This design was run with a modified .lib file in place of the original IHP SG13G2 PDK's. Gate delays, capacitances and power were changed (see the excerpt below), so these are not the results of the original IHP SG13G2. The PDK's .lef, .gds and wire RC files are unchanged.

===== src/rtl/axil_mux_wr.sv =====
// AXI-Lite write-channel mux: latches the arbiter's one-hot grant and steers the granted master's
// AW/W to the slave port, then returns B, holding the selection until the B handshake completes.
module axil_mux_wr #(
    parameter int NUMBER_MASTER = 2,
    parameter int ADDR_WIDTH    = 32,
    parameter int DATA_WIDTH    = 32,
    parameter int STRB_WIDTH    = DATA_WIDTH / 8
) (
    input  logic                                aclk,
    input  logic                                aresetn,
    output logic [NUMBER_MASTER-1:0]            request_wr,
    input  logic [NUMBER_MASTER-1:0]            grant_wr,
    input  logic [NUMBER_MASTER*ADDR_WIDTH-1:0] m_axil_awaddr,
    input  logic [NUMBER_MASTER-1:0]            m_axil_awvalid,
    output logic [NUMBER_MASTER-1:0]            m_axil_awready,
    input  logic [NUMBER_MASTER*DATA_WIDTH-1:0] m_axil_wdata,
    input  logic [NUMBER_MASTER*STRB_WIDTH-1:0] m_axil_wstrb,
    input  logic [NUMBER_MASTER-1:0]            m_axil_wvalid,
    output logic [NUMBER_MASTER-1:0]            m_axil_wready,
    output logic [NUMBER_MASTER*2-1:0]          m_axil_bresp,
    output logic [NUMBER_MASTER-1:0]            m_axil_bvalid,
    input  logic [NUMBER_MASTER-1:0]            m_axil_bready,
    output logic [ADDR_WIDTH-1:0]               s_axil_awaddr,
    output logic                                s_axil_awvalid,
    input  logic                                s_axil_awready,
    output logic [DATA_WIDTH-1:0]               s_axil_wdata,
    output logic [STRB_WIDTH-1:0]               s_axil_wstrb,
    output logic                                s_axil_wvalid,
    input  logic                                s_axil_wready,
    input  logic [1:0]                          s_axil_bresp,
    input  logic                                s_axil_bvalid,
    output logic                                s_axil_bready,
    output logic                                err_multi_grant
);

    localparam int SEL_W = $clog2(NUMBER_MASTER);

    typedef enum logic [1:0] {
        ST_IDLE = 2'd0,
        ST_ADDR = 2'd1,
        ST_RESP = 2'd2
    } state_t;

    state_t                   r_state, w_state_nxt;
    logic [SEL_W-1:0]         r_sel, w_sel_nxt;
    logic                     r_aw_done, w_aw_done_nxt;
    logic                     r_w_done, w_w_done_nxt;
    logic                     r_err, w_err_nxt;
    logic                     w_s_awvalid, w_s_wvalid, w_s_bready;
    logic [NUMBER_MASTER-1:0] w_m_awready, w_m_wready, w_m_bvalid;
    logic [NUMBER_MASTER*2-1:0] w_bresp;
    logic                     w_aw_hs, w_w_hs, w_b_hs;

    function automatic logic [SEL_W-1:0] lowest_idx(input logic [NUMBER_MASTER-1:0] vec);
        logic [SEL_W-1:0] idx;
        idx = {SEL_W{1'b0}};
        for (int i = NUMBER_MASTER - 1; i >= 0; i--) begin
            if (vec[i]) idx = SEL_W'(i);
        end
        return idx;
    endfunction

    function automatic logic multi_hot(input logic [NUMBER_MASTER-1:0] vec);
        return (vec & (vec - {{(NUMBER_MASTER-1){1'b0}}, 1'b1})) != {NUMBER_MASTER{1'b0}};
    endfunction

    assign request_wr = m_axil_awvalid | m_axil_wvalid;

    // Handshake strobes decoded from state; done flags suppress repeat transfers within a transaction.
    always_comb begin
        w_s_awvalid = 1'b0;
        w_s_wvalid  = 1'b0;
        w_s_bready  = 1'b0;
        w_m_awready = {NUMBER_MASTER{1'b0}};
        w_m_wready  = {NUMBER_MASTER{1'b0}};
        w_m_bvalid  = {NUMBER_MASTER{1'b0}};
        case (r_state)
            ST_ADDR: begin
                w_s_awvalid        = m_axil_awvalid[r_sel] & ~r_aw_done;
                w_m_awready[r_sel] = s_axil_awready & ~r_aw_done;
                w_s_wvalid         = m_axil_wvalid[r_sel] & ~r_w_done;
                w_m_wready[r_sel]  = s_axil_wready & ~r_w_done;
            end
            ST_RESP: begin
                w_m_bvalid[r_sel] = s_axil_bvalid;
                w_s_bready        = m_axil_bready[r_sel];
            end
            default: begin
                w_s_awvalid = 1'b0;
            end
        endcase
    end

    assign w_aw_hs = w_s_awvalid & s_axil_awready;
    assign w_w_hs  = w_s_wvalid & s_axil_wready;
    assign w_b_hs  = (r_state == ST_RESP) & s_axil_bvalid & m_axil_bready[r_sel];

    // Next-state, selection and sticky multi-grant detection.
    always_comb begin
        w_state_nxt   = r_state;
        w_sel_nxt     = r_sel;
        w_aw_done_nxt = r_aw_done;
        w_w_done_nxt  = r_w_done;
        w_err_nxt     = r_err;
        case (r_state)
            ST_IDLE: begin
                if (grant_wr != {NUMBER_MASTER{1'b0}}) begin
                    w_state_nxt   = ST_ADDR;
                    w_sel_nxt     = lowest_idx(grant_wr);
                    w_aw_done_nxt = 1'b0;
                    w_w_done_nxt  = 1'b0;
                    w_err_nxt     = r_err | multi_hot(grant_wr);
                end else begin
                    w_state_nxt = ST_IDLE;
                end
            end
            ST_ADDR: begin
                w_aw_done_nxt = r_aw_done | w_aw_hs;
                w_w_done_nxt  = r_w_done | w_w_hs;
                if (w_aw_done_nxt && w_w_done_nxt) begin
                    w_state_nxt = ST_RESP;
                end else begin
                    w_state_nxt = ST_ADDR;
                end
            end
            ST_RESP: begin
                if (w_b_hs) begin
                    w_state_nxt = ST_IDLE;
                end else begin
                    w_state_nxt = ST_RESP;
                end
            end
            default: begin
                w_state_nxt = ST_IDLE;
            end
        endcase
    end

    // State register with synchronous active-low reset.
    always_ff @(posedge aclk) begin
        if (!aresetn) begin
            r_state   <= ST_IDLE;
            r_sel     <= {SEL_W{1'b0}};
            r_aw_done <= 1'b0;
            r_w_done  <= 1'b0;
            r_err     <= 1'b0;
        end else begin
            r_state   <= w_state_nxt;
            r_sel     <= w_sel_nxt;
            r_aw_done <= w_aw_done_nxt;
            r_w_done  <= w_w_done_nxt;
            r_err     <= w_err_nxt;
        end
    end

    // Response routing: only the selected master's slice carries the slave response.
    always_comb begin
        w_bresp                = {(NUMBER_MASTER*2){1'b0}};
        w_bresp[r_sel*2 +: 2]  = s_axil_bresp;
    end

    // Everything toward either side is forced quiet while reset is held.
    assign s_axil_awvalid  = w_s_awvalid & aresetn;
    assign s_axil_wvalid   = w_s_wvalid & aresetn;
    assign s_axil_bready   = w_s_bready & aresetn;
    assign m_axil_awready  = w_m_awready & {NUMBER_MASTER{aresetn}};
    assign m_axil_wready   = w_m_wready & {NUMBER_MASTER{aresetn}};
    assign m_axil_bvalid   = w_m_bvalid & {NUMBER_MASTER{aresetn}};
    assign s_axil_awaddr   = aresetn ? m_axil_awaddr[r_sel*ADDR_WIDTH +: ADDR_WIDTH] : {ADDR_WIDTH{1'b0}};
    assign s_axil_wdata    = aresetn ? m_axil_wdata[r_sel*DATA_WIDTH +: DATA_WIDTH] : {DATA_WIDTH{1'b0}};
    assign s_axil_wstrb    = aresetn ? m_axil_wstrb[r_sel*STRB_WIDTH +: STRB_WIDTH] : {STRB_WIDTH{1'b0}};
    assign m_axil_bresp    = aresetn ? w_bresp : {(NUMBER_MASTER*2){1'b0}};
    assign err_multi_grant = r_err;

endmodule


===== config.mk =====
export PLATFORM = ihp-sg13g2
export DESIGN_NAME = axil_mux_wr
export DESIGN_NICKNAME = d
export VERILOG_FILES = /design/src/rtl/axil_mux_wr.sv
export SDC_FILE = /design/constraint.sdc
export NUM_CORES = 1
export LEC_CHECK = 0
export ABC_AREA = 1
export BUFFER_PORTS_ARGS = -buffer_cell sg13g2_buf_2
export CORE_ASPECT_RATIO = 1.75
export CORE_MARGIN = 18
export CORE_UTILIZATION = 38
export CTS_CLUSTER_SIZE = 7
export DETAILED_ROUTE_END_ITERATION = 6
export GPL_TIMING_DRIVEN = 1
export LIB_FILES = /design/modified/sg13g2_stdcell_typ_1p20V_25C.lib
export PLACE_DENSITY = 0.92
export SYNTH_ARGS = -nofsm -noshare
export SYNTH_HDL_FRONTEND = slang
export SYNTH_SLANG_ARGS = --single-unit

===== constraint.sdc =====
create_clock -name aclk -period 2.89 [get_ports aclk]
set_input_delay 0.578 -clock aclk [delete_from_list [all_inputs] [get_ports aclk]]
set_output_delay 0.578 -clock aclk [all_outputs]
set_load 0.1 [all_outputs]

===== ihp-sg13g2_excerpts/config.mk =====
# Excerpt of ihp-sg13g2/config.mk
# A value set with ?= is a default, which the design's own settings replace.
export DONT_USE_CELLS += \
sg13g2_lgcp_1 \
sg13g2_sighold \
sg13g2_slgcp_1 \
sg13g2_dfrbp_2
export IO_PLACER_V ?= Metal2
export IO_PLACER_H ?= Metal3
export CORE_MARGIN ?= 17.5
export PLACE_DENSITY ?= 0.65
export MIN_ROUTING_LAYER    ?= Metal2
export MAX_ROUTING_LAYER    ?= Metal5

===== ihp-sg13g2_excerpts/tech.lef =====
# Excerpt of ihp-sg13g2/lef/sg13g2_tech.lef
LAYER Metal1
  TYPE ROUTING ;
  DIRECTION HORIZONTAL ;
  PITCH 0.42 ;
  WIDTH 0.16 ;
END Metal1
LAYER Metal2
  TYPE ROUTING ;
  DIRECTION VERTICAL ;
  PITCH 0.48 ;
  WIDTH 0.20 ;
END Metal2
LAYER Metal3
  TYPE ROUTING ;
  DIRECTION HORIZONTAL ;
  PITCH 0.42 ;
  WIDTH 0.20 ;
END Metal3
LAYER Metal4
  TYPE ROUTING ;
  DIRECTION VERTICAL ;
  PITCH 0.48 ;
  WIDTH 0.20 ;
END Metal4
LAYER Metal5
  TYPE ROUTING ;
  DIRECTION HORIZONTAL ;
  PITCH 0.42 ;
  WIDTH 0.20 ;
END Metal5
# Excerpt of ihp-sg13g2/lef/sg13g2_stdcell.lef
SITE CoreSite
  CLASS CORE ;
  SIZE 0.48 BY 3.78 ;
END CoreSite

===== ihp-sg13g2_excerpts/setRC.tcl =====
# Excerpt of ihp-sg13g2/setRC.tcl
# kohm/um and pF/um, for estimates until the routed wires are extracted.
set_layer_rc -layer Metal2 -resistance 2.53519E-03 -capacitance 1.69121E-04
set_layer_rc -layer Metal3 -resistance 1.54329E-03 -capacitance 1.82832E-04
set_layer_rc -layer Metal4 -resistance 6.31424E-04 -capacitance 1.66454E-04
set_layer_rc -layer Metal5 -resistance 6.84051E-04 -capacitance 8.57431E-05
set_wire_rc -signal -resistance 2.07259E-03 -capacitance 1.73072E-04
set_wire_rc -clock -resistance 2.48603E-03 -capacitance 1.44812E-04

===== ihp-sg13g2_excerpts/modified/cells.lib =====
/* Modified .lib (not the original IHP SG13G2 values) */
/* Excerpt of the modified library that the flow read. Cells: for some kinds of gate, the type with
   the most total area after synthesis (run 1). It also covers part of the worst setup path after
   synthesis (run 1). Delay tables are given for some arcs of that path, cut to the rows and columns
   near its slews and loads. The other tables are samples, cut to their first index points.
   Everything else is left out. */
/* /design/modified/sg13g2_stdcell_typ_1p20V_25C.lib (modified) */
library (sg13g2_stdcell_typ_1p20V_25C) {
  delay_model : table_lookup;
  capacitive_load_unit (1,pf);
  leakage_power_unit : "1pW";
  time_unit : "1ns";
  voltage_unit : "1V";
  nom_voltage : 1.2;
  power_lut_template (POWER_7x7ds1) {
    variable_1 : input_transition_time;
    variable_2 : total_output_net_capacitance;
  }
  lu_table_template (TIMING_DELAY_7x7ds1) {
    variable_1 : input_net_transition;
    variable_2 : total_output_net_capacitance;
  }
  cell (sg13g2_a21oi_1) {
    area : 9.072;
    cell_leakage_power : 286.192;
    pin (Y) {
      direction : "output";
      function : "!((A1*A2)+B1)";
      timing () {
        related_pin : "A1";
        timing_sense : negative_unate;
        timing_type : combinational;
        cell_rise (TIMING_DELAY_7x7ds1) {
          index_1 ("0.0186, 0.0966");
          index_2 ("0.001, 0.0234");
          values ( \
            "0.0487866, 0.185851", \
            "0.0755537, 0.219608" \
          );
        }
      }
    }
    pin (A1) {
      direction : "input";
      capacitance : 0.00304406;
    }
    pin (A2) {
      direction : "input";
      capacitance : 0.00307998;
    }
    pin (B1) {
      direction : "input";
      capacitance : 0.00290707;
    }
  }
  cell (sg13g2_and3_1) {
    area : 12.7008;
    cell_leakage_power : 199.46;
    pin (X) {
      direction : "output";
      function : "(A*B*C)";
      timing () {
        related_pin : "A";
        timing_sense : positive_unate;
        timing_type : combinational;
        cell_rise (TIMING_DELAY_7x7ds1) {
          index_1 ("0.0186, 0.0966");
          index_2 ("0.001, 0.0234, 0.039");
          values ( \
            "0.132154, 0.243297, 0.307922", \
            "0.178899, 0.290792, 0.355841" \
          );
        }
      }
    }
    pin (A) {
      direction : "input";
      capacitance : 0.00253572;
    }
    pin (B) {
      direction : "input";
      capacitance : 0.00251441;
    }
    pin (C) {
      direction : "input";
      capacitance : 0.00252248;
    }
  }
  cell (sg13g2_buf_8) {
    area : 23.5872;
    cell_leakage_power : 1558.55;
    pin (X) {
      direction : "output";
      function : "A";
      timing () {
        related_pin : "A";
        timing_sense : positive_unate;
        timing_type : combinational;
        cell_rise (TIMING_DELAY_7x7ds1) {
          index_1 ("0.0186, 0.0966, 0.174");
          index_2 ("0.001, 0.1872");
          values ( \
            "0.0888339, 0.20465", \
            "0.148949, 0.266635", \
            "0.188059, 0.308867" \
          );
        }
      }
    }
    pin (A) {
      direction : "input";
      capacitance : 0.00788052;
    }
  }
  cell (sg13g2_dfrbpq_1) {
    area : 48.9888;
    cell_leakage_power : 944.455;
    pin (Q) {
      direction : "output";
      function : "IQ";
      timing () {
        related_pin : "CLK";
        timing_sense : non_unate;
        timing_type : rising_edge;
        cell_rise (TIMING_DELAY_7x7ds1) {
          index_1 ("0.0186, 0.0966");
          index_2 ("0.001, 0.0234, 0.039");
          values ( \
            "0.178196, 0.252574, 0.301954", \
            "0.221027, 0.29606, 0.345573" \
          );
        }
      }
    }
    pin (CLK) {
      direction : "input";
      capacitance : 0.0025758;
    }
    pin (D) {
      direction : "input";
      capacitance : 0.00132025;
    }
    pin (RESET_B) {
      direction : "input";
      capacitance : 0.00473059;
    }
    ff (IQ,IQN) {
      clear : "RESET_B'";
      clocked_on : "CLK";
      next_state : "D";
    }
  }
  cell (sg13g2_inv_1) {
    area : 5.4432;
    cell_leakage_power : 82.5342;
    pin (Y) {
      direction : "output";
      function : "!(A)";
      internal_power () {
        related_pin : "A";
        rise_power (POWER_7x7ds1) {
          index_1 ("0.0186, 0.0966, 0.174");
          index_2 ("0.001, 0.0234");
          values ( \
            "0.000956573, 0.00123009", \
            "0.00095629, 0.00107784", \
            "0.00107188, 0.00104274" \
          );
        }
      }
    }
    pin (A) {
      direction : "input";
      capacitance : 0.00240866;
    }
  }
  cell (sg13g2_inv_8) {
    area : 18.144;
    pin (Y) {
      direction : "output";
      function : "!(A)";
      timing () {
        related_pin : "A";
        timing_sense : negative_unate;
        timing_type : combinational;
        cell_fall (TIMING_DELAY_7x7ds1) {
          index_1 ("0.0186, 0.0966");
          index_2 ("0.001, 0.1872, 0.312");
          values ( \
            "0.0278899, 0.12655, 0.187506", \
            "0.0543984, 0.2063, 0.272858" \
          );
        }
      }
    }
    pin (A) {
      direction : "input";
      capacitance : 0.0188586;
    }
  }
  cell (sg13g2_nand2_1) {
    area : 7.2576;
    cell_leakage_power : 116.181;
    pin (Y) {
      direction : "output";
      function : "!(A*B)";
      timing () {
        related_pin : "A";
        timing_sense : negative_unate;
        timing_type : combinational;
        cell_rise (TIMING_DELAY_7x7ds1) {
          index_1 ("0.0186, 0.0966");
          index_2 ("0.001, 0.0234");
          values ( \
            "0.0249898, 0.0955463", \
            "0.0480762, 0.142464" \
          );
        }
      }
      internal_power () {
        related_pin : "B";
        rise_power (POWER_7x7ds1) {
          index_1 ("0.0186, 0.0966");
          index_2 ("0.001, 0.0234, 0.039");
          values ( \
            "0.00126598, 0.00136173, 0.00134571", \
            "0.00116697, 0.00127338, 0.00127676" \
          );
        }
      }
    }
    pin (A) {
      direction : "input";
      capacitance : 0.00253962;
    }
    pin (B) {
      direction : "input";
      capacitance : 0.00262075;
    }
  }
  cell (sg13g2_nor2_2) {
    area : 10.8864;
    pin (Y) {
      direction : "output";
      function : "!(A+B)";
      timing () {
        related_pin : "B";
        timing_sense : negative_unate;
        timing_type : combinational;
        cell_rise (TIMING_DELAY_7x7ds1) {
          index_1 ("0.0186, 0.0966");
          index_2 ("0.001, 0.0234");
          values ( \
            "0.0521823, 0.166853", \
            "0.0866626, 0.223847" \
          );
        }
      }
    }
    pin (A) {
      direction : "input";
      capacitance : 0.00417839;
    }
    pin (B) {
      direction : "input";
      capacitance : 0.00403511;
    }
  }
  cell (sg13g2_nor4_1) {
    area : 10.8864;
    cell_leakage_power : 136.674;
    pin (Y) {
      direction : "output";
      function : "!(A+B+C+D)";
      timing () {
        related_pin : "D";
        timing_sense : negative_unate;
        timing_type : combinational;
        cell_rise (TIMING_DELAY_7x7ds1) {
          index_1 ("0.0186, 0.0966");
          index_2 ("0.039, 0.0648, 0.108, 0.18");
          values ( \
            "0.880475, 1.38956, 2.2411, 3.66001", \
            "0.924714, 1.4354, 2.28777, 3.70742" \
          );
        }
      }
    }
    pin (A) {
      direction : "input";
      capacitance : 0.00215046;
    }
    pin (B) {
      direction : "input";
      capacitance : 0.00216216;
    }
    pin (C) {
      direction : "input";
      capacitance : 0.00214008;
    }
    pin (D) {
      direction : "input";
      capacitance : 0.00203946;
    }
  }
  cell (sg13g2_o21ai_1) {
    area : 9.072;
    cell_leakage_power : 298.87;
    pin (Y) {
      direction : "output";
      function : "!((A1+A2)*B1)";
      timing () {
        related_pin : "A1";
        timing_sense : negative_unate;
        timing_type : combinational;
        cell_rise (TIMING_DELAY_7x7ds1) {
          index_1 ("0.0186, 0.0966");
          index_2 ("0.001, 0.0234");
          values ( \
            "0.0775361, 0.259407", \
            "0.110604, 0.296997" \
          );
        }
      }
      internal_power () {
        related_pin : "B1";
        rise_power (POWER_7x7ds1) {
          index_1 ("0.0186, 0.0966, 0.174");
          index_2 ("0.001, 0.0234");
          values ( \
            "0.00100116, 0.00130476", \
            "0.000910496, 0.00116523", \
            "0.000998151, 0.00107972" \
          );
        }
      }
    }
    pin (A1) {
      direction : "input";
      capacitance : 0.00360756;
    }
    pin (A2) {
      direction : "input";
      capacitance : 0.00357444;
    }
    pin (B1) {
      direction : "input";
      capacitance : 0.0034343;
    }
  }
  cell (sg13g2_or2_1) {
    area : 9.072;
    cell_leakage_power : 149.363;
    pin (X) {
      direction : "output";
      function : "(A+B)";
      timing () {
        related_pin : "A";
        timing_sense : positive_unate;
        timing_type : combinational;
        cell_rise (TIMING_DELAY_7x7ds1) {
          index_1 ("0.0186, 0.0966, 0.174");
          index_2 ("0.001, 0.0234");
          values ( \
            "0.0986417, 0.214097", \
            "0.163678, 0.280049", \
            "0.20562, 0.323512" \
          );
        }
      }
    }
    pin (A) {
      direction : "input";
      capacitance : 0.00190094;
    }
    pin (B) {
      direction : "input";
      capacitance : 0.00176878;
    }
  }
  cell (sg13g2_tiehi) {
    area : 7.2576;
    cell_leakage_power : 104.519;
    pin (L_HI) {
      direction : "output";
      function : "1";
    }
  }
}

(results with the modified .lib)
======== Use of the excerpt's cells after synthesis (run 1) ========
cells by type
  library cell     count  total area (sq um)
  o21ai_1          73     662.3
  nand2_1          80     580.6
  inv_1            84     457.2
  buf_8            14     330.2
  dfrbpq_1         6      293.9
  nor4_1           7      76.2
  a21oi_1          7      63.5
  inv_8            3      54.4
  nor2_2           3      32.7
  or2_1            2      18.1
  and3_1           1      12.7
  tiehi            1      7.3
  other types (8)  16     150.6
  all cells        297    2739.7

======== Slew, load and delay along the worst setup path after synthesis (run 1) ========
No wires, ideal clock.
launch
  path kind ............................... input to output
  arrival at the input port ............... 0.5780 ns
arc by arc
  library cell  arc     edges         input transition (ns)  fanout  load capacitance (pF)  cell delay (ns)  arrival at the output (ns)
  inv_8         A -> Y  rise -> fall  0.0000                 5       0.0146                 0.0278           0.6058
  nor2_2        B -> Y  fall -> rise  0.0161                 1       0.0080                 0.0868           0.6926
  buf_8         A -> X  rise -> rise  0.0912                 8       0.0753                 0.1917           0.8843
  inv_8         A -> Y  rise -> fall  0.0838                 3       0.0059                 0.0538           0.9381
  nor4_1        D -> Y  fall -> rise  0.0340                 1       0.1000                 2.0926           3.0307
end of the path
  data arrival time ....................... 3.0307 ns
  data required time ...................... 2.3120 ns
  setup slack ............................. -0.7187 ns

(results with the modified .lib)
==> results of run 1 <==
-- path summary, 6_finish.rpt --
path | startpoint | end | slack [ps] | cells after the start
hold / removal | err_multi_grant$_SDFFE_PN0P_ | err_multi_grant$_SDFFE_PN0P_ | 430 | 2
setup / recovery | aresetn | s_axil_wdata[25] | 80 | 8
setup reg to reg | r_sel$_SDFFE_PN0P_ | r_sel$_SDFFE_PN0P_ | 1540 | 4
hold reg to reg | err_multi_grant$_SDFFE_PN0P_ | err_multi_grant$_SDFFE_PN0P_ | 430 | 2
-- state kept, by name (all words and copies together) (netlist names) --
name	cells
r_sel	1
r_state	2
r_w_done	1
r_aw_done	1
err_multi_grant	1
-- worst max-delay path: cells and delay by family --
| kind | cells | cell delay [ps] |
|---|---|---|
| compound gates | 1 | 70 |
| buf+inv | 5 | 1330 |
| simple gates | 2 | 250 |
-- per-stage QoR --
step,setup TNS (ps),worst slack (ps),instances
finish,0,81.3,554
global route,-45.7,-45.7,554
CTS,0,18.4,554
detailed placement,-162,-47.9,551
global placement,0,143,551
floorplan,-2660,-719,302
-- cell families (layout without fill, tap and decap cells) --
group	count (synthesis)	after routing	share of synthesized area, %
other	1	6	0.265
AND/OR/NAND/NOR	107	107	31.0
AO/OA/AOI/OAI	80	80	26.5
buffers and inverters	103	355	31.5
flip-flops	6	6	10.7
-- power by group through the flow --
| stage | Combinational (W) | Sequential, W | Clock (W) |
|---|---|---|---|
| 3_3_place_gp | 0.000543 | 0.000104 | 0 |
| 6_report | 0.000571 | 0.000103 | 0.0000571 |
| 2_1_floorplan | 0.000314 | 0.000106 | 0 |
| 4_1_cts | 0.000565 | 0.000103 | 0.0000574 |
| 3_5_place_dp | 0.000563 | 0.000104 | 0 |
| 5_1_grt | 0.000591 | 0.000103 | 0.0000602 |
-- cell type report --
type	count	share of cell area (%)
Timing Repair Buffer	265	60.4
Multi-Input combinational cell	187	25.5
Inverter	87	8.06
Sequential cell	6	4.63
Clock buffer	3	0.686
Tie cell	6	0.686
-- routing by layer --
metal	GRT usage (%)	up-vias	share of wire, %
Metal5	0	-	0
Metal4	3.00	0	11
Metal3	17.4	230	35
Metal2	42.8	1438	54
Metal1	-	1411	-
-- cell usage after synthesis, drive strengths merged --
library cell / n / share of area (%)
o21ai: 73 / 24
nor2b: 2 / 0.66
buf: 16 / 13
tiehi: 1 / 0.26
or2: 2 / 0.66
nand4: 1 / 0.40
nand2: 81 / 22
and3: 1 / 0.46
inv: 87 / 19
nor2: 4 / 1.5
nand3: 6 / 2.0
a21oi: 7 / 2.3
dfrbpq: 6 / 11
nand2b: 3 / 0.99
nor4: 7 / 2.8
-- timing repair --
action / CTS / global route
setup buffers: 0 / 0
endpoints found under the hold margin: 0 / 0
gates resized for setup: 1 / 10
setup endpoints to repair: 7 / 21
pin swaps: 0 / 2
==> results by group, run 1 <==
Status
  • Outcome: completed

Power and ir drop
  • Logic pwr share: slightly below 80%
  • Internal power: about 0.00034 W
  • Cell area power density: 115 nW/um^2
  • Pwr Total: ~0.00073 W
  • Leakage power: 305 nW
  • Peak supply drop: 4030 uV
  • NetSw: ~0.0004 W
  • Seq pwr share: between 10% and 20%
  • Switching part of the total: around 54%
  • Clock network power share: under 10%

Final layout
  • Nets: roughly 710
  • Area growth syn-to-layout: 132%
  • Area taken by multi-input logic gates: approximately 1600 um^2
  • Most common cell after layout, fill and taps aside: buf_2
  • Diodes inserted: 0
  • Layout cell share with drive strength beyond 1: between 40% and 50%
  • Final core utilization: around 90%
  • Sequential Area: approximately 290 um^2
  • Final instance area: ~6300 um^2
  • Fill cell count: 205
  • Commonest non-fill, non-tap cells in the layout: 194 x buf_2, 84 x inv_1, 80 x nand2_1

Route
  • Initial DRC Count: ~370
  • First drt pass iteration count: 5
  • Vias post-DR: 3079
  • Remaining DRCs: 0
  • DR WL Metal3: around 5.9 mm
  • Metal4 WL post-DR: roughly 1.9 mm
  • Routed wire length: approximately 17 mm
  • Via density: between 5 and 6
  • Metal2 WL: 9.08 mm
  • Avg WL per Cell: between 30 and 40 um
  • Post-route ant nets: 0

GRT
  • Initial antenna violation count: 0
  • Vias in the first global route: roughly 2800
  • Largest net degree at the start of global routing: 9
  • First-pass GRT wire length: around 23 mm
  • Gr ovfl total: 0
  • Tot GR Track Use: about 15%

STA
  • Worst hold margin: around 430 ps
  • Max-fanout violation count: 0
  • Worst-margin pin slew: between 300 and 400 ps
  • Slew HR: 85.3%
  • Clock skew: approximately 10 ps
  • F_max: 356 MHz
  • Final min period: 2810 ps
  • Endpoints failing hold: 0
  • Endpoints failing setup: 0
  • Share of the clock period used by the worst path: between 90% and 100%
  • Max-slew violations: 0

Clocking
  • Max Root-Sink Buffers: 2
  • Worst skew pair latency: between 200 and 300 ps
  • TritonCTS Sinks: 6
  • Num CTS Buffers: 3
  • CTS root buf: buf_4
  • CTS tree: done
  • Post-CTS Hold Buffers: 0
  • Worst-path clk slew: 60 ps
  • Htree depth: 1

Synthesis
  • Mapped Avg Cell Area: 9.22 um^2
  • Synth unique cells: 20
  • Syn. warnings: 1
  • Netlist Area Pre-Place: ~2700 um^2
  • Post-Syn Instances: approximately 300
  • Register area share after synthesis: a little over a tenth
  • Register bit total from synthesis: 6

Worst setup path
  • Critical-path top delay cell: buf_2
  • CP Launch Type: primary input
  • Endpoint class of the critical path: primary output
  • Crit path cell chain: buf_2 > inv_8 > nor2_2 > buf_1 > buf_1 > nand2_1 > o21ai_1 > buf_2
  • Arrival @ worst endpoint: 2230 ps
  • Slowest stage delay, CP: 410 ps
  • Largest fanout on the critical path: 8
  • Crit Path Class: in2out
  • Worst EP required: approximately 2300 ps

Die
  • Die Wd: between 100 and 150 um
  • Die Height: about 150 um
  • Core area: around 7000 um^2
  • Starting utilization of the core area: about two fifths
  • Tap Count: 0
  • Die area: approximately 15000 um^2
  • Rows: 29
  • IO Pins: about 240

Job
  • Max-cap violations: 0

Place
  • DP HPWL: ~15 mm
  • Routability cong.: 0.589
  • I/O Buffers: around 230
  • Placed cell area: between 6000 and 7000 um^2

Min path
  • HP Class: reg2reg
(Power assumes the default switching activity.)
==> run 2, diff against run 1 <==
Settings changed: CELL_PAD_IN_SITES_DETAIL_PLACEMENT set to 0, CELL_PAD_IN_SITES_GLOBAL_PLACEMENT set to 2, CORE_UTILIZATION 38 to 15, PLACE_DENSITY 0.92 to 0.87.
(results with the modified .lib)
==> run 2 against run 1 <==
Cell count unchanged. Clock skew shrank 9.5 ps. Final area grew 1.1%. Die area rose by 100%. Largest power group unchanged.
==> results by group, run 2 (synthesis gave the netlist of run 1 again) <==
Die
  • Rows: 47 (+62%)
  • Die Wd: 138 um (+38%)
  • Core area: 18100 um^2 (+160%)
  • Starting utilization of the core area: 15.2% (-24 points)
  • Die Height: 215 um (+45%)
  • Tap Count: 0 (unchanged)
  • IO Pins: 235 (unchanged)
  • Die area: 29700 um^2 (+100%)

Clocking
  • CTS root buf: buf_8
  • Worst skew pair latency: 200 ps (-70 ps)
  • TritonCTS Sinks: 6 (unchanged)
  • Worst-path clk slew: 30 ps (-30 ps)
  • CTS tree: done
  • Post-CTS Setup Repair Bufs: 0 (unchanged)
  • Num CTS Buffers: 3 (unchanged)
  • Max Root-Sink Buffers: 2 (unchanged)
  • Post-cts repair resize count: 0 (-1)
  • Post-CTS Hold Buffers: 0 (unchanged)
  • Htree depth: 1 (unchanged)

Worst setup path
  • Largest fanout on the critical path: 8 (unchanged)
  • Path depth of the worst reg2reg path: 6 (+2)
  • Buffers & Inverters on Critical Path: 5 (unchanged)
  • Cell family with most CP delay: buffers and inverters
  • Worst path most repeated cell: buf_2
  • Crit path cell chain: buf_2 > inv_8 > nor2_2 > buf_8 > buf_1 > nand2_1 > o21ai_1 > buf_2
  • Critical-path top delay cell: buf_2
  • Crit Path Class: in2out
  • Worst EP required: 2310 ps (about the same)
  • Endpoint class of the critical path: primary output
  • Arrival @ worst endpoint: 2030 ps (-200 ps)
  • CP Launch Type: primary input
  • Slowest stage delay, CP: 400 ps (about the same)
  • Cell depth of the worst setup path: 8 (unchanged)

Final layout
  • Most common cell after layout, fill and taps aside: buf_2
  • Layout cell share with drive strength beyond 1: 45.8% (+0.18 points)
  • Post-Layout Cell Count: 554 (unchanged)
  • Area taken by multi-input logic gates: 1610 um^2 (-0.67%)
  • Final instance area: 6420 um^2 (+1.1%)
  • Reg with most FFs: r_state
  • Sequential Area: 294 um^2 (unchanged)
  • Area growth syn-to-layout: 134%
  • Commonest non-fill, non-tap cells in the layout: 197 x buf_2, 84 x inv_1, 80 x nand2_1
  • Final core utilization: 35.5% (-55 points)
  • Max reg flops: 2 (unchanged)
  • Diodes inserted: 0 (unchanged)
  • Nets: 707 (unchanged)
  • Fill cell count: 1245 (+510%)

Power and ir drop
  • Logic pwr share: 74.0% (-4.1 points)
  • Leakage power: 1480 nW (+390%)
  • Internal power: 0.000374 W (+11%)
  • Clock network power share: 12.3% (+4.5 points)
  • Peak supply drop: 1370 uV (-66%)
  • NetSw: 0.000381 W (-3.6%)
  • Cell area power density: 118 nW/um^2 (+2.2%)
  • Switching part of the total: 50.4% (-3.6 points)
  • Seq pwr share: 13.6% (-0.5 points)

Min path
  • HP Class: reg2reg
  • Hold Path Cell Cnt: 2 (unchanged)

STA
  • Clock skew: 0.509 ps (-9.55 ps)
  • Worst-margin pin slew: 369 ps (+1.13 ps)
  • Final min period: 2610 ps (-200 ps)
  • Endpoints failing setup: 0 (unchanged)
  • F_max: 383 MHz (+7.7%)
  • Max-slew violations: 0 (unchanged)
  • Slew HR: 85.3% (about the same)
  • Endpoints failing hold: 0 (unchanged)
  • Share of the clock period used by the worst path: 90.3% (-6.9 points)
  • Max-fanout violation count: 0 (unchanged)
  • Worst hold margin: 364 ps (-62.9 ps)
  • Final setup margin: 281 ps (+200 ps)
  • RSZ-0062 raised after global routing: false

GRT
  • Gr ovfl total: 0 (unchanged)
  • Initial antenna violation count: 0 (unchanged)
  • First-pass GRT wire length: 20.6 mm (-10%)
  • Vias in the first global route: 2575 (-9.5%)
  • Tot GR Track Use: 6.51% (-8.6 points)
  • Largest net degree at the start of global routing: 9 (unchanged)

Place
  • Routability cong.: 0.605 (+2.7%)
  • Placed cells: 551 (unchanged)
  • Pre-CTS setup slack: 255 ps (+303 ps)
  • Placed cell area: 6350 um^2 (+1.5%)
  • DP HPWL: 13.6 mm (-12%)
  • I/O Buffers: 234 (unchanged)

Route
  • Avg WL per Cell: 26.4 um (-14%)
  • First drt pass iteration count: 4 (-1)
  • Routed wire length: 14.6 mm (-14%)
  • Remaining DRCs: 0 (unchanged)
  • Vias post-DR: 2569 (-17%)
  • Post-route ant nets: 0 (unchanged)
  • Via density: 4.64 (-17%)
  • Initial DRC Count: 115 (-69%)

Job
  • Max-cap violations: 0 (unchanged)

Status
  • Outcome: completed
-- run 2: worst min-delay path: stages, from the launching register on --
cell and delay [ps]:
dfrbpq_1 200, inv_1 60, a21oi_1 60
-- run 2: power groups by stage --
stage / sequential (W) / combinational (W) / clock (W)
4_1_cts: 0.000103 / 0.000563 / 0.0000938
5_1_grt: 0.000104 / 0.000585 / 0.0000995
6_report: 0.000103 / 0.000560 / 0.0000934
2_1_floorplan: 0.000106 / 0.000314 / 0
3_5_place_dp: 0.000104 / 0.000561 / 0
3_3_place_gp: 0.000104 / 0.000556 / 0
-- run 2: per-layer routing --
| metal | wire length [um] | vias up | global-route usage (%) |
|---|---|---|---|
| Metal5 | 0 | - | 0 |
| Metal4 | 164 | 0 | 0 |
| Metal3 | 5500 | 30 | 8.62 |
| Metal2 | 8970 | 1134 | 18.9 |
| Metal1 | - | 1405 | - |
-- run 2: final timing paths --
check | from | endpoint | slack (ps)
setup / recovery | aresetn | s_axil_awaddr[17] | 280
hold reg to reg | err_multi_grant$_SDFFE_PN0P_ | err_multi_grant$_SDFFE_PN0P_ | 360
hold / removal | err_multi_grant$_SDFFE_PN0P_ | err_multi_grant$_SDFFE_PN0P_ | 360
setup reg to reg | r_state[0]$_SDFF_PN0_ | r_state[1]$_SDFF_PN0_ | 1750
-- run 2: layout make-up --
class,count,share of cell area (%)
clock buffers,3,1.10
inverters,87,7.97
multi-input cells,187,25.0
flip-flops and latches,6,4.58
tie cells,6,0.678
repair buffers,265,60.6
-- run 2: per-stage QoR --
step | total power, W | setup TNS [ps]
after floorplan | 0.000420 | -2660
after global placement | 0.000660 | 0
after detailed placement | 0.000666 | 0
after CTS | 0.000760 | 0
after global routing | 0.000788 | 0
final | 0.000756 | 0
==> run 3, diff against run 2 <==
Settings changed: PLACE_DENSITY 0.87 to 0.84, SKIP_LAST_GASP set to 1.
(results with the modified .lib)
==> run 3 against run 2 <==
Final area is 12% higher. Fmax shrank 3.7%. Combinational power up 11%. First-iteration DRC count decreased by 4.3%. Clock skew rose by 0.85 ps.
==> results by group, run 3 (synthesis gave the netlist of run 1 again) <==
Min path
  • HP Class: reg2reg
  • HP Start: err_multi_grant$_SDFFE_PN0P_

Power and ir drop
  • Clock network power share: 11.2% (-1.1 points)
  • Switching part of the total: 47.8% (-2.6 points)
  • NetSw: 0.000391 W (+2.5%)
  • Seq pwr share: 12.6% (-1.0 points)
  • Cell area power density: 113 nW/um^2 (-3.7%)
  • Logic pwr share: 76.2% (+2.2 points)
  • Internal power: 0.000426 W (+14%)
  • Peak supply drop: 1410 uV (+3.0%)
  • Leakage power: 1460 nW (-1.7%)

Status
  • Outcome: completed

Final layout
  • Area growth syn-to-layout: 163%
  • Nets: 708 (+0.14%)
  • Diodes inserted: 0 (unchanged)
  • Layout cell share with drive strength beyond 1: 45.8% (-0.083 points)
  • Reg with most FFs: r_state
  • Max reg flops: 2 (unchanged)
  • Post-Layout Cell Count: 555 (+0.18%)
  • Most common cell after layout, fill and taps aside: buf_2
  • Commonest non-fill, non-tap cells in the layout: 176 x buf_2, 84 x inv_1, 80 x nand2_1

Place
  • I/O Buffers: 234 (unchanged)
  • Routability cong.: 0.653 (+8.0%)
  • DP HPWL: 14.1 mm (+4.3%)
  • Placed cells: 552 (+0.18%)

Clocking
  • CTS tree: done
  • Htree depth: 1 (unchanged)
  • Max Root-Sink Buffers: 2 (unchanged)
  • Post-CTS Setup Repair Bufs: 0 (unchanged)
  • TritonCTS Sinks: 6 (unchanged)
  • Post-cts repair resize count: 0 (unchanged)
  • CTS root buf: buf_8
  • Num CTS Buffers: 3 (unchanged)
  • Post-CTS Hold Buffers: 0 (unchanged)
  • Worst-path clk slew: 30 ps (about the same)
  • Worst skew pair latency: 200 ps (about the same)

STA
  • Worst hold margin: 373 ps (+9.37 ps)
  • Endpoints failing setup: 0 (unchanged)
  • Share of the clock period used by the worst path: 93.7% (+3.4 points)
  • Endpoints failing hold: 0 (unchanged)
  • F_max: 369 MHz (-3.7%)
  • Worst-margin pin slew: 359 ps (-10.2 ps)
  • RSZ-0062 raised after global routing: false
  • Final min period: 2710 ps (+99.0 ps)
  • Clock skew: 1.36 ps (+0.853 ps)
  • Max-fanout violation count: 0 (unchanged)
  • Slew HR: 85.7% (+0.41 points)
  • Max-slew violations: 0 (unchanged)

Route
  • First drt pass iteration count: 4 (unchanged)
  • Post-route ant nets: 0 (unchanged)
  • Routed wire length: 15.4 mm (+5.1%)
  • Remaining DRCs: 0 (unchanged)
  • Avg WL per Cell: 27.7 um (+4.9%)
  • Vias post-DR: 2640 (+2.8%)
  • Initial DRC Count: 110 (-4.3%)
  • Via density: 4.76 (+2.6%)

Die
  • IO Pins: 235 (unchanged)
  • Core area: 18100 um^2 (unchanged)
  • Rows: 47 (unchanged)
  • Starting utilization of the core area: 15.2% (unchanged)
  • Die Height: 215 um (unchanged)
  • Die Wd: 138 um (unchanged)
  • Tap Count: 0 (unchanged)
  • Die area: 29700 um^2 (unchanged)

GRT
  • Tot GR Track Use: 6.69% (+0.18 points)
  • Largest net degree at the start of global routing: 9 (unchanged)
  • Vias in the first global route: 2543 (-1.2%)
  • Initial antenna violation count: 0 (unchanged)
  • Gr ovfl total: 0 (unchanged)
  • First-pass GRT wire length: 21.1 mm (+2.4%)

Worst setup path
  • CP Launch Type: primary input
  • Setup crit end: s_axil_awaddr[4]
  • Worst EP required: 2310 ps (about the same)
  • End of the worst register-to-register path: r_w_done$_SDFFE_PN0P_
  • RR Startpoint: r_state[0]$_SDFF_PN0_
  • Crit path cell chain: buf_2 > nand2_1 > buf_2 > buf_1 > o21ai_1 > buf_16
  • Largest fanout on the critical path: 8 (unchanged)
  • Path depth of the worst reg2reg path: 5 (-1)
  • Cell depth of the worst setup path: 6 (-2)
  • Endpoint class of the critical path: primary output
  • Reg-to-reg slack, setup: 1720 ps (-30 ps)
  • Worst path most repeated cell: buf_2
  • Crit Path Class: in2out
  • Cell family with most CP delay: buffers and inverters
  • Critical-path top delay cell: o21ai_1
  • Origin of the worst setup path: aresetn
  • Buffers & Inverters on Critical Path: 4 (-1)
  • Slowest stage delay, CP: 310 ps (-90 ps)
  • Arrival @ worst endpoint: 2130 ps (+100 ps)

Job
  • Max-cap violations: 0 (unchanged)
-- run 3: per-layer routing --
metal,global-route usage (%),vias up,wire [um]
Metal3,8.48,50,5510
Metal5,0,-,0
Metal4,0,0,230
Metal2,19.9,1180,9650
Metal1,-,1410,-
-- run 3: worst register-to-register path: stages, from the launching register on --
cell and delay (ps):
dfrbpq_1 300, nand2_2 190, nor2_2 140, nand3_1 140, nand2_1 90, and3_1 180
-- run 3: cell type report --
cell class / instances / area, um^2
Sequential cell: 6 / 294
Inverter: 87 / 512
Multi-Input combinational cell: 187 / 1610
Timing Repair Buffer: 266 / 4680
Clock buffer: 3 / 70.8
Tie cell: 6 / 43.5
Fill cell: 1183 / 10900
-- run 3: worst min-delay path by stage --
stage | to | slack, ps | cells past startpoint
floorplan | r_aw_done$_SDFFE_PN0P_ | 350 | 2
finish | err_multi_grant$_SDFFE_PN0P_ | 370 | 2
global route | err_multi_grant$_SDFFE_PN0P_ | 390 | 2
global placement | err_multi_grant$_SDFFE_PN0P_ | 340 | 2
CTS | err_multi_grant$_SDFFE_PN0P_ | 380 | 2
detailed placement | err_multi_grant$_SDFFE_PN0P_ | 370 | 2
-- run 3: stage by stage --
stage / instance area, um^2 / TNS [ps] / utilization (%) / setup slack [ps] / power, W
4_1_cts: 7210 / 0 / 39.9 / 129 / 0.000820
2_1_floorplan: 2810 / -2660 / - / -719 / 0.000420
6_report: 7210 / 0 / 39.9 / 182 / 0.000818
3_3_place_gp: 7140 / 0 / 39.5 / 214 / 0.000723
5_1_grt: 7210 / 0 / 39.9 / 15.8 / 0.000846
3_5_place_dp: 7140 / 0 / 39.5 / 150 / 0.000727
-- run 3: power groups by stage --
| stage | Clock, W | Combinational [W] | Sequential (W) |
|---|---|---|---|
| 6_report | 0.0000915 | 0.000623 | 0.000103 |
| 2_1_floorplan | 0 | 0.000314 | 0.000106 |
| 4_1_cts | 0.0000926 | 0.000624 | 0.000103 |
| 5_1_grt | 0.0000954 | 0.000647 | 0.000104 |
| 3_5_place_dp | 0 | 0.000623 | 0.000104 |
| 3_3_place_gp | 0 | 0.000618 | 0.000104 |
